### src/rtl/prefix_sub_pipe.sv
// Two-stage pipelined subtractor D = X - Y, computed as X + ~Y + 1 on a
// Kogge-Stone style generate/propagate prefix network. Stage 1 registers
// the first half of the prefix levels; stage 2 finishes the carries and
// registers D, the borrow flag Bo and the signed overflow flag Ov.
//
// Handshake: a transfer happens on any rising edge where valid and ready
// are both 1. in_ready = ~s1_valid | s1_adv with s1_adv = ~out_valid |
// out_ready, so in_ready depends combinationally on out_ready but nothing
// ties in_valid combinationally to out_valid. Output data hold while
// out_valid & ~out_ready.
module prefix_sub_pipe #(
   parameter int WIDTH = 8
) (
   input  logic             clk,
   input  logic             rst,
   input  logic             in_valid,
   output logic             in_ready,
   input  logic [WIDTH-1:0] X,
   input  logic [WIDTH-1:0] Y,
   output logic             out_valid,
   input  logic             out_ready,
   output logic [WIDTH-1:0] D,
   output logic             Bo,
   output logic             Ov
);

   localparam int L   = $clog2(WIDTH);   // total prefix levels
   localparam int L1  = (L + 1) / 2;     // levels evaluated before the stage-1 register
   localparam int NL2 = L - L1;          // levels evaluated in stage 2

   // Stage 1 state
   logic             s1_valid_q;
   logic [WIDTH-1:0] s1_h_q, s1_h_d;
   logic [WIDTH-1:0] s1_g_q;
   logic [WIDTH-1:0] s1_p_q;
   logic             s1_xs_q, s1_ys_q;

   // Stage 2 (output) state
   logic             out_valid_q;
   logic [WIDTH-1:0] d_q, d_d;
   logic             bo_q, bo_d;
   logic             ov_q, ov_d;

   logic             s1_adv;
   logic             in_xfer;

   // Prefix network arrays: index 0 is the level input
   logic [WIDTH-1:0] g1 [0:L1];
   logic [WIDTH-1:0] p1 [0:L1];
   logic [WIDTH-1:0] g2 [0:NL2];
   logic [WIDTH-1:0] p2 [0:NL2];
   logic [WIDTH-1:0] carry;
   logic             unused_p;

   // ---------------- flow control ----------------
   assign s1_adv   = ~out_valid_q | out_ready;
   assign in_ready = ~s1_valid_q | s1_adv;
   assign in_xfer  = in_valid & in_ready;

   // ---------------- stage 1 combinational ----------------
   // Subtract as X + ~Y + 1: bit-level generate/propagate, with the constant
   // carry-in of 1 folded into bit 0 (g0' = g0 | p0).
   assign s1_h_d = X ^ ~Y;
   assign p1[0]  = X | ~Y;
   assign g1[0]  = {X[WIDTH-1:1] & ~Y[WIDTH-1:1],
                    (X[0] & ~Y[0]) | (X[0] | ~Y[0])};

   for (genvar lv = 0; lv < L1; lv++) begin : g_s1_lvl
      for (genvar i = 0; i < WIDTH; i++) begin : g_bit
         if (i >= (1 << lv)) begin : g_op
            assign g1[lv+1][i] = g1[lv][i] | (p1[lv][i] & g1[lv][i-(1<<lv)]);
            assign p1[lv+1][i] = p1[lv][i] & p1[lv][i-(1<<lv)];
         end else begin : g_pass
            assign g1[lv+1][i] = g1[lv][i];
            assign p1[lv+1][i] = p1[lv][i];
         end
      end
   end

   // ---------------- stage 2 combinational ----------------
   assign g2[0] = s1_g_q;
   assign p2[0] = s1_p_q;

   for (genvar lv = 0; lv < NL2; lv++) begin : g_s2_lvl
      for (genvar i = 0; i < WIDTH; i++) begin : g_bit
         if (i >= (1 << (lv + L1))) begin : g_op
            assign g2[lv+1][i] = g2[lv][i] | (p2[lv][i] & g2[lv][i-(1<<(lv+L1))]);
            assign p2[lv+1][i] = p2[lv][i] & p2[lv][i-(1<<(lv+L1))];
         end else begin : g_pass
            assign g2[lv+1][i] = g2[lv][i];
            assign p2[lv+1][i] = p2[lv][i];
         end
      end
   end

   // Final-level group propagates do not feed any carry.
   assign unused_p = ^p2[NL2];

   // c[0] = 1 (carry-in), c[i] = group generate of bits i-1..0
   assign carry = {g2[NL2][WIDTH-2:0], 1'b1};
   assign d_d   = s1_h_q ^ carry;
   assign bo_d  = ~g2[NL2][WIDTH-1];
   assign ov_d  = (s1_xs_q != s1_ys_q) && (d_d[WIDTH-1] != s1_xs_q);

   // Stage 1 register: loads on an input transfer, empties when it advances
   // with nothing new behind it.
   always_ff @(posedge clk) begin
      if (rst) begin
         s1_valid_q <= 1'b0;
         s1_h_q     <= '0;
         s1_g_q     <= '0;
         s1_p_q     <= '0;
         s1_xs_q    <= 1'b0;
         s1_ys_q    <= 1'b0;
      end else if (in_xfer) begin
         s1_valid_q <= 1'b1;
         s1_h_q     <= s1_h_d;
         s1_g_q     <= g1[L1];
         s1_p_q     <= p1[L1];
         s1_xs_q    <= X[WIDTH-1];
         s1_ys_q    <= Y[WIDTH-1];
      end else if (s1_adv) begin
         s1_valid_q <= 1'b0;
      end
   end

   // Stage 2 register: loads from stage 1 when it advances, otherwise empties
   // once the held result is accepted; data hold during a stall.
   always_ff @(posedge clk) begin
      if (rst) begin
         out_valid_q <= 1'b0;
         d_q         <= '0;
         bo_q        <= 1'b0;
         ov_q        <= 1'b0;
      end else if (s1_valid_q && s1_adv) begin
         out_valid_q <= 1'b1;
         d_q         <= d_d;
         bo_q        <= bo_d;
         ov_q        <= ov_d;
      end else if (out_ready) begin
         out_valid_q <= 1'b0;
      end
   end

   assign out_valid = out_valid_q;
   assign D         = d_q;
   assign Bo        = bo_q;
   assign Ov        = ov_q;

endmodule

### config.mk
export PLATFORM = asap7
export DESIGN_NAME = prefix_sub_pipe
export DESIGN_NICKNAME = d
export VERILOG_FILES = /design/src/rtl/prefix_sub_pipe.sv
export SDC_FILE = /design/constraint.sdc
export NUM_CORES = 1
export LEC_CHECK = 0
export BUFFER_PORTS_ARGS = -buffer_cell BUFx2_ASAP7_75t_R
export CORE_MARGIN = 1
export CORE_UTILIZATION = 52
export CORNER = BC
export CTS_CLUSTER_SIZE = 10
export DETAILED_ROUTE_END_ITERATION = 10
export PLACE_DENSITY = 0.85
export SLEW_MARGIN = 5
export SYNTH_ARGS = -nofsm -noshare
export SYNTH_HDL_FRONTEND = slang
export SYNTH_SLANG_ARGS = --single-unit
### constraint.sdc
# times in ps, capacitances in fF
create_clock -name clk -period 420 [get_ports clk]
set_input_delay 0 -clock clk [delete_from_list [all_inputs] [get_ports clk]]
set_output_delay 0 -clock clk [all_outputs]
set_load 1 [all_outputs]
==> out/metrics.yaml, run 1 <==
status: "complete, no violations"
cts_tree: "built"
dieArea_um2: 86.64
power_leakage_nw: 18.71
rows: 26
critPathArrivalTime_ps: 217
hold_viol: 0
relSlewSlack: 0.7127
power_density_nw_per_um2: 8276
port_buffers: 31
die_h_um: 9.308
wire_per_inst_um: 1.452
cts-root-buf: "BUFx2"
synth_nets: 233
yosys_warnings: 1
endpoint_kind: "flop"
fin_setup_tns_ps: 0
cp.depth: 4
skew_ps: 2.533
h-tree-depth: 2
filler_cell_count: 261
ys.flop_type: "DFFHQNx1"
routed_via_density: 6.099
synth-compound-area-share: 0.3349
nNetsFinal: 280
crit_path_start_kind: "flop"
synth_area_per_cell_um2: 0.1304
crit_buf_inv: 0
tightest_slew_ps: 91.92
synth_seq_cells: 34
die_w_um: 9.308
vias: 1903
gp_congestion: 0.4881
crit_fanout: 25
crit_required_ps: 451
routed_wl_um: 453
maxCapViolCount: 0
initial_utilization: 0.5468
layout_worst_path_cycle_share: 0.4422
drcViolationCount: 0
timing.hold.ws_ps: 0.9066
grt_max_degree: 26
synth_comb_area_leader: "compound AO/OA/AOI/OAI gates"
multiInputGateArea_um2: 15.78
ir_drop_v: 0.001693
dr.first_iter.drc_count: 59
r2r_end: "s1_g_q[2]"
crit_end: "s1_g_q[2]"
dr.pass1.iters: 2
grt_pass1_wl_um: 767
crit_chain: "OR3x2 -> NAND2x2 -> OR2x2 -> OA211x2"
place_ws_ps: 230.7
first_global_vias: 1706
core_area_um2: 50.80
cts_sinks: 34
critical_path.max_stage_delay_ps: 45
path_clk_slew_ps: 21
clkLatencyLatePin_ps: 37
drive_above_1_share: 0.4769
yosysSeqAreaShare: 0.3570
rr_startpoint: "out_valid"
synth_xor_area_frac: 0.05197
rsz0062_at_grt: "false"
finalSetupViolations: 0
clock_path_buffers: 2
boundaryPins: 32
cts_buffers: 5
gr-total-overflow: 0
post-route-min-period_ps: 185.7
hpwlAfterDp_um: 336.3
maxSlewViolCount: 0
area_growth_pct: 17.48
synth_cell_types: 28
reg2regPathDepth: 4
startpoint: "out_valid"
async_flop_share: 0
timing.fmax_mhz: 5384
netlist_instances: 213
min_path_type: "in -> reg"
path_class: "reg -> reg"
synthSimpleGateAreaFrac: 0.1764
ff2ff_setup_slack_ps: 234
final_critical_path_setup_slack_ps: 234.3
n_antenna_cell: 0
synthAdderAreaFrac: 0.004724
slowest_stage: "NAND2x2"
critPathTopFamily: "simple AND/OR/NAND/NOR gates"
final-seq-area_um2: 9.914
syn_area_um2: 27.78
antenna_left: 0
grt_usage: 0.06828
## cell usage in the layout (no fill, tap or decap), drive strengths merged
master  Yosys  routed
OA211      18      18
AO32        1       1
AO31        3       3
OR4         1       1
AOI211      2       2
AOI22       3       3
NOR2        8       8
OR2         3       3
AOI221      1       1
BUF        10      57
OA21       15      15
AOI21      11      11
OA31        5       5
AO22        2       2
AO21       14      14
XOR2        6       6
INV        29      29
DFFHQN     34      34
AND2       11      11
NAND2      17      17
AND3        6       6
MAJ         1       1
OR3         9       9
XNOR2       3       3
## kinds of logic after synthesis
kind of cell,count (synthesis)
AOI/OAI and AO/OA,75
xor gates and xnor gates,9
adders and majority gates,1
buffers and inverters,39
DFF,34
and+or+nand+nor,55
## routing by layer
metal,up-vias,GRT usage,wire length [um]
M2,979,0.1555,185
M4,14,0.02719,42
M7,-,0,0
M1,822,-,-
M5,0,0.02692,17
M3,88,0.1249,207
M6,0,0,0
## final cells by class
cell class                      instances  share of cell area
Clock buffer                            7             0.01564
Inverter                               29             0.03887
Multi-Input combinational cell        140              0.4835
Sequential cell                        34              0.3038
Tap cell                               52             0.04647
Timing Repair Buffer                   50              0.1117
## where the power goes
part / switching, mW / internal [mW]
logic: 0.0315 / 0.0392
clock network: 0.0381 / 0.0221
registers: 0.00688 / 0.132
total: 0.0764 / 0.194
## worst reg2reg max path, stage by stage (launching register included)
cell and delay, ps:
DFFHQNx1 45, OR3x2 44, NAND2x2 47, OR2x2 26, OA211x2 18
## flip-flops by register name, summed over array words and instances, names as in the netlist
name / count
Bo: 1
D: 8
Ov: 1
out_valid: 1
s1_g_q: 8
s1_h_q: 8
s1_p_q: 4
s1_valid_q: 1
s1_xs_q: 1
s1_ys_q: 1
## how the worst min path moves through the flow
stage | start | endpoint | slack [ps] | cells after the start
floorplan | rst | Ov | 7 | 2
global placement | out_ready | out_valid | 25 | 3
detailed placement | out_ready | out_valid | 26 | 3
CTS | Y[5] | s1_h_q[5] | 0.4 | 4
global route | Y[5] | s1_h_q[5] | 0.2 | 4
finish | rst | s1_g_q[7] | 0.9 | 4
## Yosys cell counts, types with 2 or more instances
cell / n / share of area
DFFHQNx1: 34 / 0.36
INVx1: 29 / 0.046
OA211x2: 18 / 0.076
NAND2x1: 16 / 0.050
OA21x2: 15 / 0.055
AO21x1: 14 / 0.044
AND2x2: 11 / 0.035
AOI21x1: 11 / 0.046
BUFx2: 8 / 0.021
NOR2x1: 8 / 0.025
OR3x1: 8 / 0.025
AND3x1: 6 / 0.019
XOR2x2: 6 / 0.035
OA31x2: 5 / 0.039
AO31x2: 3 / 0.025
AOI22x1: 3 / 0.016
OR2x2: 3 / 0.0094
XNOR2x2: 3 / 0.017
AO22x1: 2 / 0.0094
AOI211x1: 2 / 0.013
## what timing repair did
| item | 4_1_cts | 5_1_grt |
|---|---|---|
| setup endpoints to repair | 0 | 0 |
| endpoints found under the hold margin | 15 | 0 |
| resized for setup | 0 | 0 |
| hold buffers | 19 | 0 |
| setup buffers | 0 | 0 |
## metrics by stage
step | utilization | instance area (um^2) | cells | power (mW)
3_3_place_gp | 0.6051 | 30.73 | 286 | 0.2098
2_1_floorplan | - | 27.77 | 213 | 0.1973
5_1_grt | 0.6424 | 32.63 | 312 | 0.2779
6_report | 0.6424 | 32.63 | 312 | 0.2700
3_5_place_dp | 0.6051 | 30.73 | 286 | 0.2104
4_1_cts | 0.6424 | 32.63 | 312 | 0.2708
No activity file was read; power rests on OpenSTA's default activity.
==> run 2: changes to the inputs <==
clock period = 190 ps   (was 420 ps; I/O delays follow)
==> run 2 against run 1 <==
Effect of this change: die area is the same; combinational power grew 120%; critical endpoint is now s1_g_q[7]; clock skew grew 0.76 ps; sequential share of layout area shrank 0.48 points; core utilization grew 1.0 points; power grew 140%; non-clock buffer count grew 3; largest power group unchanged; hold slack gained 1.3 ps; sequential power grew 120%; register-to-register slack lost 210 ps.
==> out/metrics.yaml, run 2 (synthesis gave the netlist of run 1 again) <==
relSlewSlack: 0.7067  # -0.006036
total_power_mw: 0.6448  # +140%
drive_above_1_share: 0.4848  # +0.007925
vias: 1945  # +2.2%
rr_startpoint: "out_valid"
n_antenna_cell: 0  # unchanged
routed_wl_um: 463  # +2.2%
grt_usage: 0.06716  # -0.001114
initial_utilization: 0.5468  # unchanged
layout_common_cells: "BUFx2 (57), DFFHQNx1 (34), INVx1 (29)"
combPwrFrac: 0.245  # -0.017
timing.fmax_mhz: 5868  # +9.0%
final_common_cell: "BUFx2"
timing.hold.ws_ps: 2.185  # +1.279 ps
final_cells: 316  # +1.3%
gr-total-overflow: 0  # unchanged
switchingPower_mw: 0.1749  # +130%
ff2ff_setup_slack_ps: 20  # -215 ps
port_buffers: 31  # unchanged
layout_worst_path_cycle_share: 0.8970  # +0.4548
maxSlewViolCount: 0  # unchanged
antenna_left: 0  # unchanged
skew_ps: 3.292  # +0.7588 ps
wl_m3_um: 218  # +5.3%
dieArea_um2: 86.64  # unchanged
grt_pass1_wl_um: 756  # -1.4%
ir_drop_v: 0.003813  # +130%
status: "complete, no violations"
p_seq_frac: 0.477  # -0.038
routed_via_density: 6.155  # +0.91%
post-route-min-period_ps: 170.4  # -15.31 ps
crit_required_ps: 215  # -236 ps
path_clk_slew_ps: 24  # +3 ps
cts_setup_buffers: 0  # unchanged
hold_viol: 0  # unchanged
cts-root-buf: "BUFx2"
endpoint_kind: "flop"
die_h_um: 9.308  # unchanged
tightest_slew_ps: 93.86  # +1.932 ps
r2r_end: "s1_g_q[7]"
power_leakage_nw: 19.24  # +2.8%
post_dp_cell_area_um2: 30.91  # +0.57%
first_global_vias: 1805  # +5.8%
crit_path_start_kind: "flop"
drcViolationCount: 0  # unchanged
power.clock.fraction: 0.278  # +0.055
finalSetupViolations: 0  # unchanged
rows: 26  # unchanged
h-tree-depth: 2  # unchanged
die_w_um: 9.308  # unchanged
wl_m4_um: 40  # -4.8%
power_density_nw_per_um2: 19450  # +140%
drt-m2-wl_um: 186  # +0.54%
path_class: "reg -> reg"
core_area_um2: 50.80  # unchanged
internal_power_mw: 0.4699  # +140%
stdcell_area_um2: 33.15  # +1.6%
nNetsFinal: 283  # +1.1%
grt_max_degree: 26  # unchanged
hpwlAfterDp_um: 353.4  # +5.1%
dr.pass1.iters: 4  # +2
dr.first_iter.drc_count: 30  # -49%
wire_per_inst_um: 1.465  # +0.91%
p_sw_frac: 0.2712  # -0.01178
rsz0062_at_grt: "false"
maxCapViolCount: 0  # unchanged
cts_tree: "built"
reg2regPathDepth: 5  # +1
area_growth_pct: 19.37
cts_buffers: 5  # unchanged
min_to: "s1_h_q[6]"
min_path_type: "in -> reg"
boundaryPins: 32  # unchanged
clkLatencyLatePin_ps: 38  # about the same
dp.cells: 288  # +0.70%
cts_sinks: 34  # unchanged
crit_fanout: 14  # -44%
hold_depth: 4  # unchanged
fin_setup_tns_ps: 0  # unchanged
critPathArrivalTime_ps: 196  # -21 ps
gp_congestion: 0.4920  # +0.80%
hold_start: "rst"
clock_path_buffers: 2  # unchanged
==> run 2: cell count changes in the layout (fill, tap and decap cells not counted) <==
cell / previous run / this run
BUFx12: 0 / 1
BUFx3: 0 / 2
BUFx4f: 0 / 1
==> run 2: through the flow <==
step	setup slack, ps	util
final	19.57	0.6527
after CTS	19.91	0.6484
after global placement	24.04	0.6085
after detailed placement	22.26	0.6085
after floorplan	40.37	-
after global routing	16.39	0.6527
==> run 2: power groups by stage <==
stage	clock [mW]	sequential [mW]	combinational, mW
after detailed placement	0	0.318	0.148
after CTS	0.180	0.308	0.157
after global placement	0	0.317	0.147
after global routing	0.190	0.309	0.165
final	0.180	0.308	0.158
after floorplan	0	0.316	0.120
==> run 2: layer usage <==
| metal | track usage | vias to the layer above | part of all wire |
|---|---|---|---|
| M1 | - | 829 | - |
| M2 | 0.1484 | 1008 | 0.40 |
| M3 | 0.1285 | 93 | 0.47 |
| M4 | 0.02532 | 15 | 0.086 |
| M5 | 0.02594 | 0 | 0.037 |
| M6 | 0 | 0 | 0 |
| M7 | 0 | - | 0 |
==> run 2: worst max path at each step <==
stage | startpoint | to | depth (start not counted)
after floorplan | out_valid | s1_g_q[6] | 4
after global placement | out_valid | s1_g_q[2] | 4
after detailed placement | out_valid | s1_g_q[2] | 4
after CTS | out_valid | s1_g_q[7] | 5
after global routing | out_valid | s1_g_q[7] | 5
final | out_valid | s1_g_q[7] | 5
==> run 2: repair_timing <==
item	CTS	global route
gates resized for setup	0	0
setup endpoints to repair	0	0
endpoints found under the hold margin	15	3
hold buffers	17	3
==> run 2: critical path: stages, from the launching register on <==
cell      delay [ps]
DFFHQNx1          45
OR3x2             31
BUFx3             23
AND2x2            28
OA21x2            18
AOI221x1          10
==> run 2: area by class of cell <==
cell class | instances | area, um^2
Sequential cell | 34 | 9.914
Tap cell | 52 | 1.516
Inverter | 29 | 1.268
Multi-Input combinational cell | 140 | 15.78
Fill cell | 271 | 17.64
Timing Repair Buffer | 53 | 3.893
Clock buffer | 8 | 0.7873
==> run 3: changes to the inputs <==
CTS_BUF_LIST = BUFx2_ASAP7_75t_R BUFx4_ASAP7_75t_R BUFx8_ASAP7_75t_R   (was default)
PLACE_DENSITY = 0.75   (was 0.85)
==> run 3 against run 2 <==
Effect of this change: count of clock-buffer cells in the layout down 1; critical path depth stayed put; register-to-register slack about the same; combinational power hardly changed; global-route usage increased by 0.27 points; wire length shrank 0.43%.
==> out/metrics.yaml, run 3 (synthesis gave the netlist of run 1 again) <==
status: "complete, no violations"
h-tree-depth: 2  # unchanged
dr.pass1.iters: 3  # -1
dieArea_um2: 86.64  # unchanged
hold_depth: 4  # unchanged
rsz0062_at_grt: "false"
hpwlAfterDp_um: 345.1  # -2.3%
r2r_end: "s1_g_q[7]"
final_critical_path_setup_slack_ps: 20.01  # +0.4363 ps
gr-total-overflow: 0  # unchanged
grt_pass1_wl_um: 789  # +4.4%
layout_common_cells: "BUFx2 (56), DFFHQNx1 (34), INVx1 (29)"
path_clk_slew_ps: 23  # about the same
rr_startpoint: "out_valid"
tightest_slew_ps: 99.08  # +5.223 ps
hold_viol: 0  # unchanged
routed_wl_um: 461  # -0.43%
ir_drop_v: 0.004273  # +12%
wire_per_inst_um: 1.468  # +0.20%
relSlewSlack: 0.6904  # -0.01632
fin_setup_tns_ps: 0  # unchanged
power_density_nw_per_um2: 18460  # -5.1%
min_path_type: "in -> reg"
post-route-util: 0.6458  # -0.006889
dr.first_iter.drc_count: 22  # -27%
final_cells: 314  # -0.63%
rows: 26  # unchanged
nNetsFinal: 281  # -0.71%
cts_buffers: 5  # unchanged
crit_fanout: 14  # unchanged
antenna_left: 0  # unchanged
crit_required_ps: 215  # about the same
die_w_um: 9.308  # unchanged
grt_usage: 0.06986  # +0.002692
endpoint_kind: "flop"
min_to: "s1_h_q[4]"
initial_utilization: 0.5468  # unchanged
path_class: "reg -> reg"
port_buffers: 31  # unchanged
critPathArrivalTime_ps: 195  # about the same
clock_path_buffers: 2  # unchanged
layout_worst_path_cycle_share: 0.8947  # -0.002296
cts_tree: "built"
drcViolationCount: 0  # unchanged
skew_ps: 3.225  # -0.06661 ps
gp_congestion: 0.5036  # +2.4%
timing.fmax_mhz: 5883  # +0.26%
n_antenna_cell: 0  # unchanged
place_ws_ps: 22.76  # +0.4954 ps
core_area_um2: 50.80  # unchanged
finalSetupViolations: 0  # unchanged
cts-root-buf: "BUFx2"
dp.cells: 288  # unchanged
maxSlewViolCount: 0  # unchanged
reg2regPathDepth: 5  # unchanged
cts_sinks: 34  # unchanged
vias: 1970  # +1.3%
clkLatencyLatePin_ps: 37  # about the same
maxCapViolCount: 0  # unchanged
crit_path_start_kind: "flop"
grt_max_degree: 26  # unchanged
drive_above_1_share: 0.4809  # -0.003932
routed_via_density: 6.274  # +1.9%
die_h_um: 9.308  # unchanged
power_leakage_nw: 18.94  # -1.6%
post-route-min-period_ps: 170.0  # -0.4363 ps
area_growth_pct: 18.11
boundaryPins: 32  # unchanged
hold_start: "Y[4]"
ff2ff_setup_slack_ps: 20  # about the same
first_global_vias: 1839  # +1.9%
final_common_cell: "BUFx2"
## run 3: cell count changes in the layout (fill, tap and decap cells not counted)
cell / change
BUFx2: -1
INVx3: +1
BUFx4f: -1
BUFx12: -1
## run 3: timing repair
item / 4_1_cts / 5_1_grt
hold endpoints to repair: 14 / 0
gates resized for setup: 0 / 0
setup buffers: 0 / 0
hold buffers: 18 / 0
## run 3: worst max path at each step
| stage | start | to | depth (start not counted) |
|---|---|---|---|
| 6_report | out_valid | s1_g_q[7] | 5 |
| 3_5_place_dp | out_valid | s1_g_q[2] | 4 |
| 4_1_cts | out_valid | s1_g_q[7] | 5 |
| 5_1_grt | out_valid | s1_g_q[7] | 5 |
| 2_1_floorplan | out_valid | s1_g_q[6] | 4 |
| 3_3_place_gp | out_valid | s1_g_q[2] | 4 |
## run 3: where the power goes
group          switching, mW  leakage (nW)  internal (mW)
Combinational         0.0696          13.1         0.0871
Sequential            0.0151          5.49          0.292
Clock                 0.0901         0.353         0.0516
## run 3: per-layer routing
layer,track usage,routed length [um],vias to the layer above
M7,0,0,-
M6,0,0,0
M5,0.02790,17,0
M4,0.02063,41,15
M3,0.1346,213,98
M2,0.1573,188,1032
M1,-,-,825
## run 3: metrics by stage
| stage | area (um^2) | power (mW) | hold WS, ps |
|---|---|---|---|
| global placement | 30.91 | 0.4653 | 24.95 |
| detailed placement | 30.91 | 0.4661 | 25.29 |
| floorplan | 27.77 | 0.4361 | 6.758 |
| global route | 32.81 | 0.6227 | 1.335 |
| finish | 32.81 | 0.6057 | 1.773 |
| CTS | 32.81 | 0.6067 | 1.110 |
## run 3: area by class of cell
class	count	area, um^2
repair buffers	51	3.747
inverters	29	1.268
clock buffers	7	0.5103
multi-input cells	140	15.78
flip-flops and latches	34	9.914
clock inverters	1	0.07290
fillers	270	17.99
well taps	52	1.516
## run 3: worst max-delay path, cell delays in order (launching register included)
cell,delay (ps)
DFFHQNx1,46
OR3x2,31
BUFx3,23
AND2x2,28
OA21x2,18
AOI221x1,10
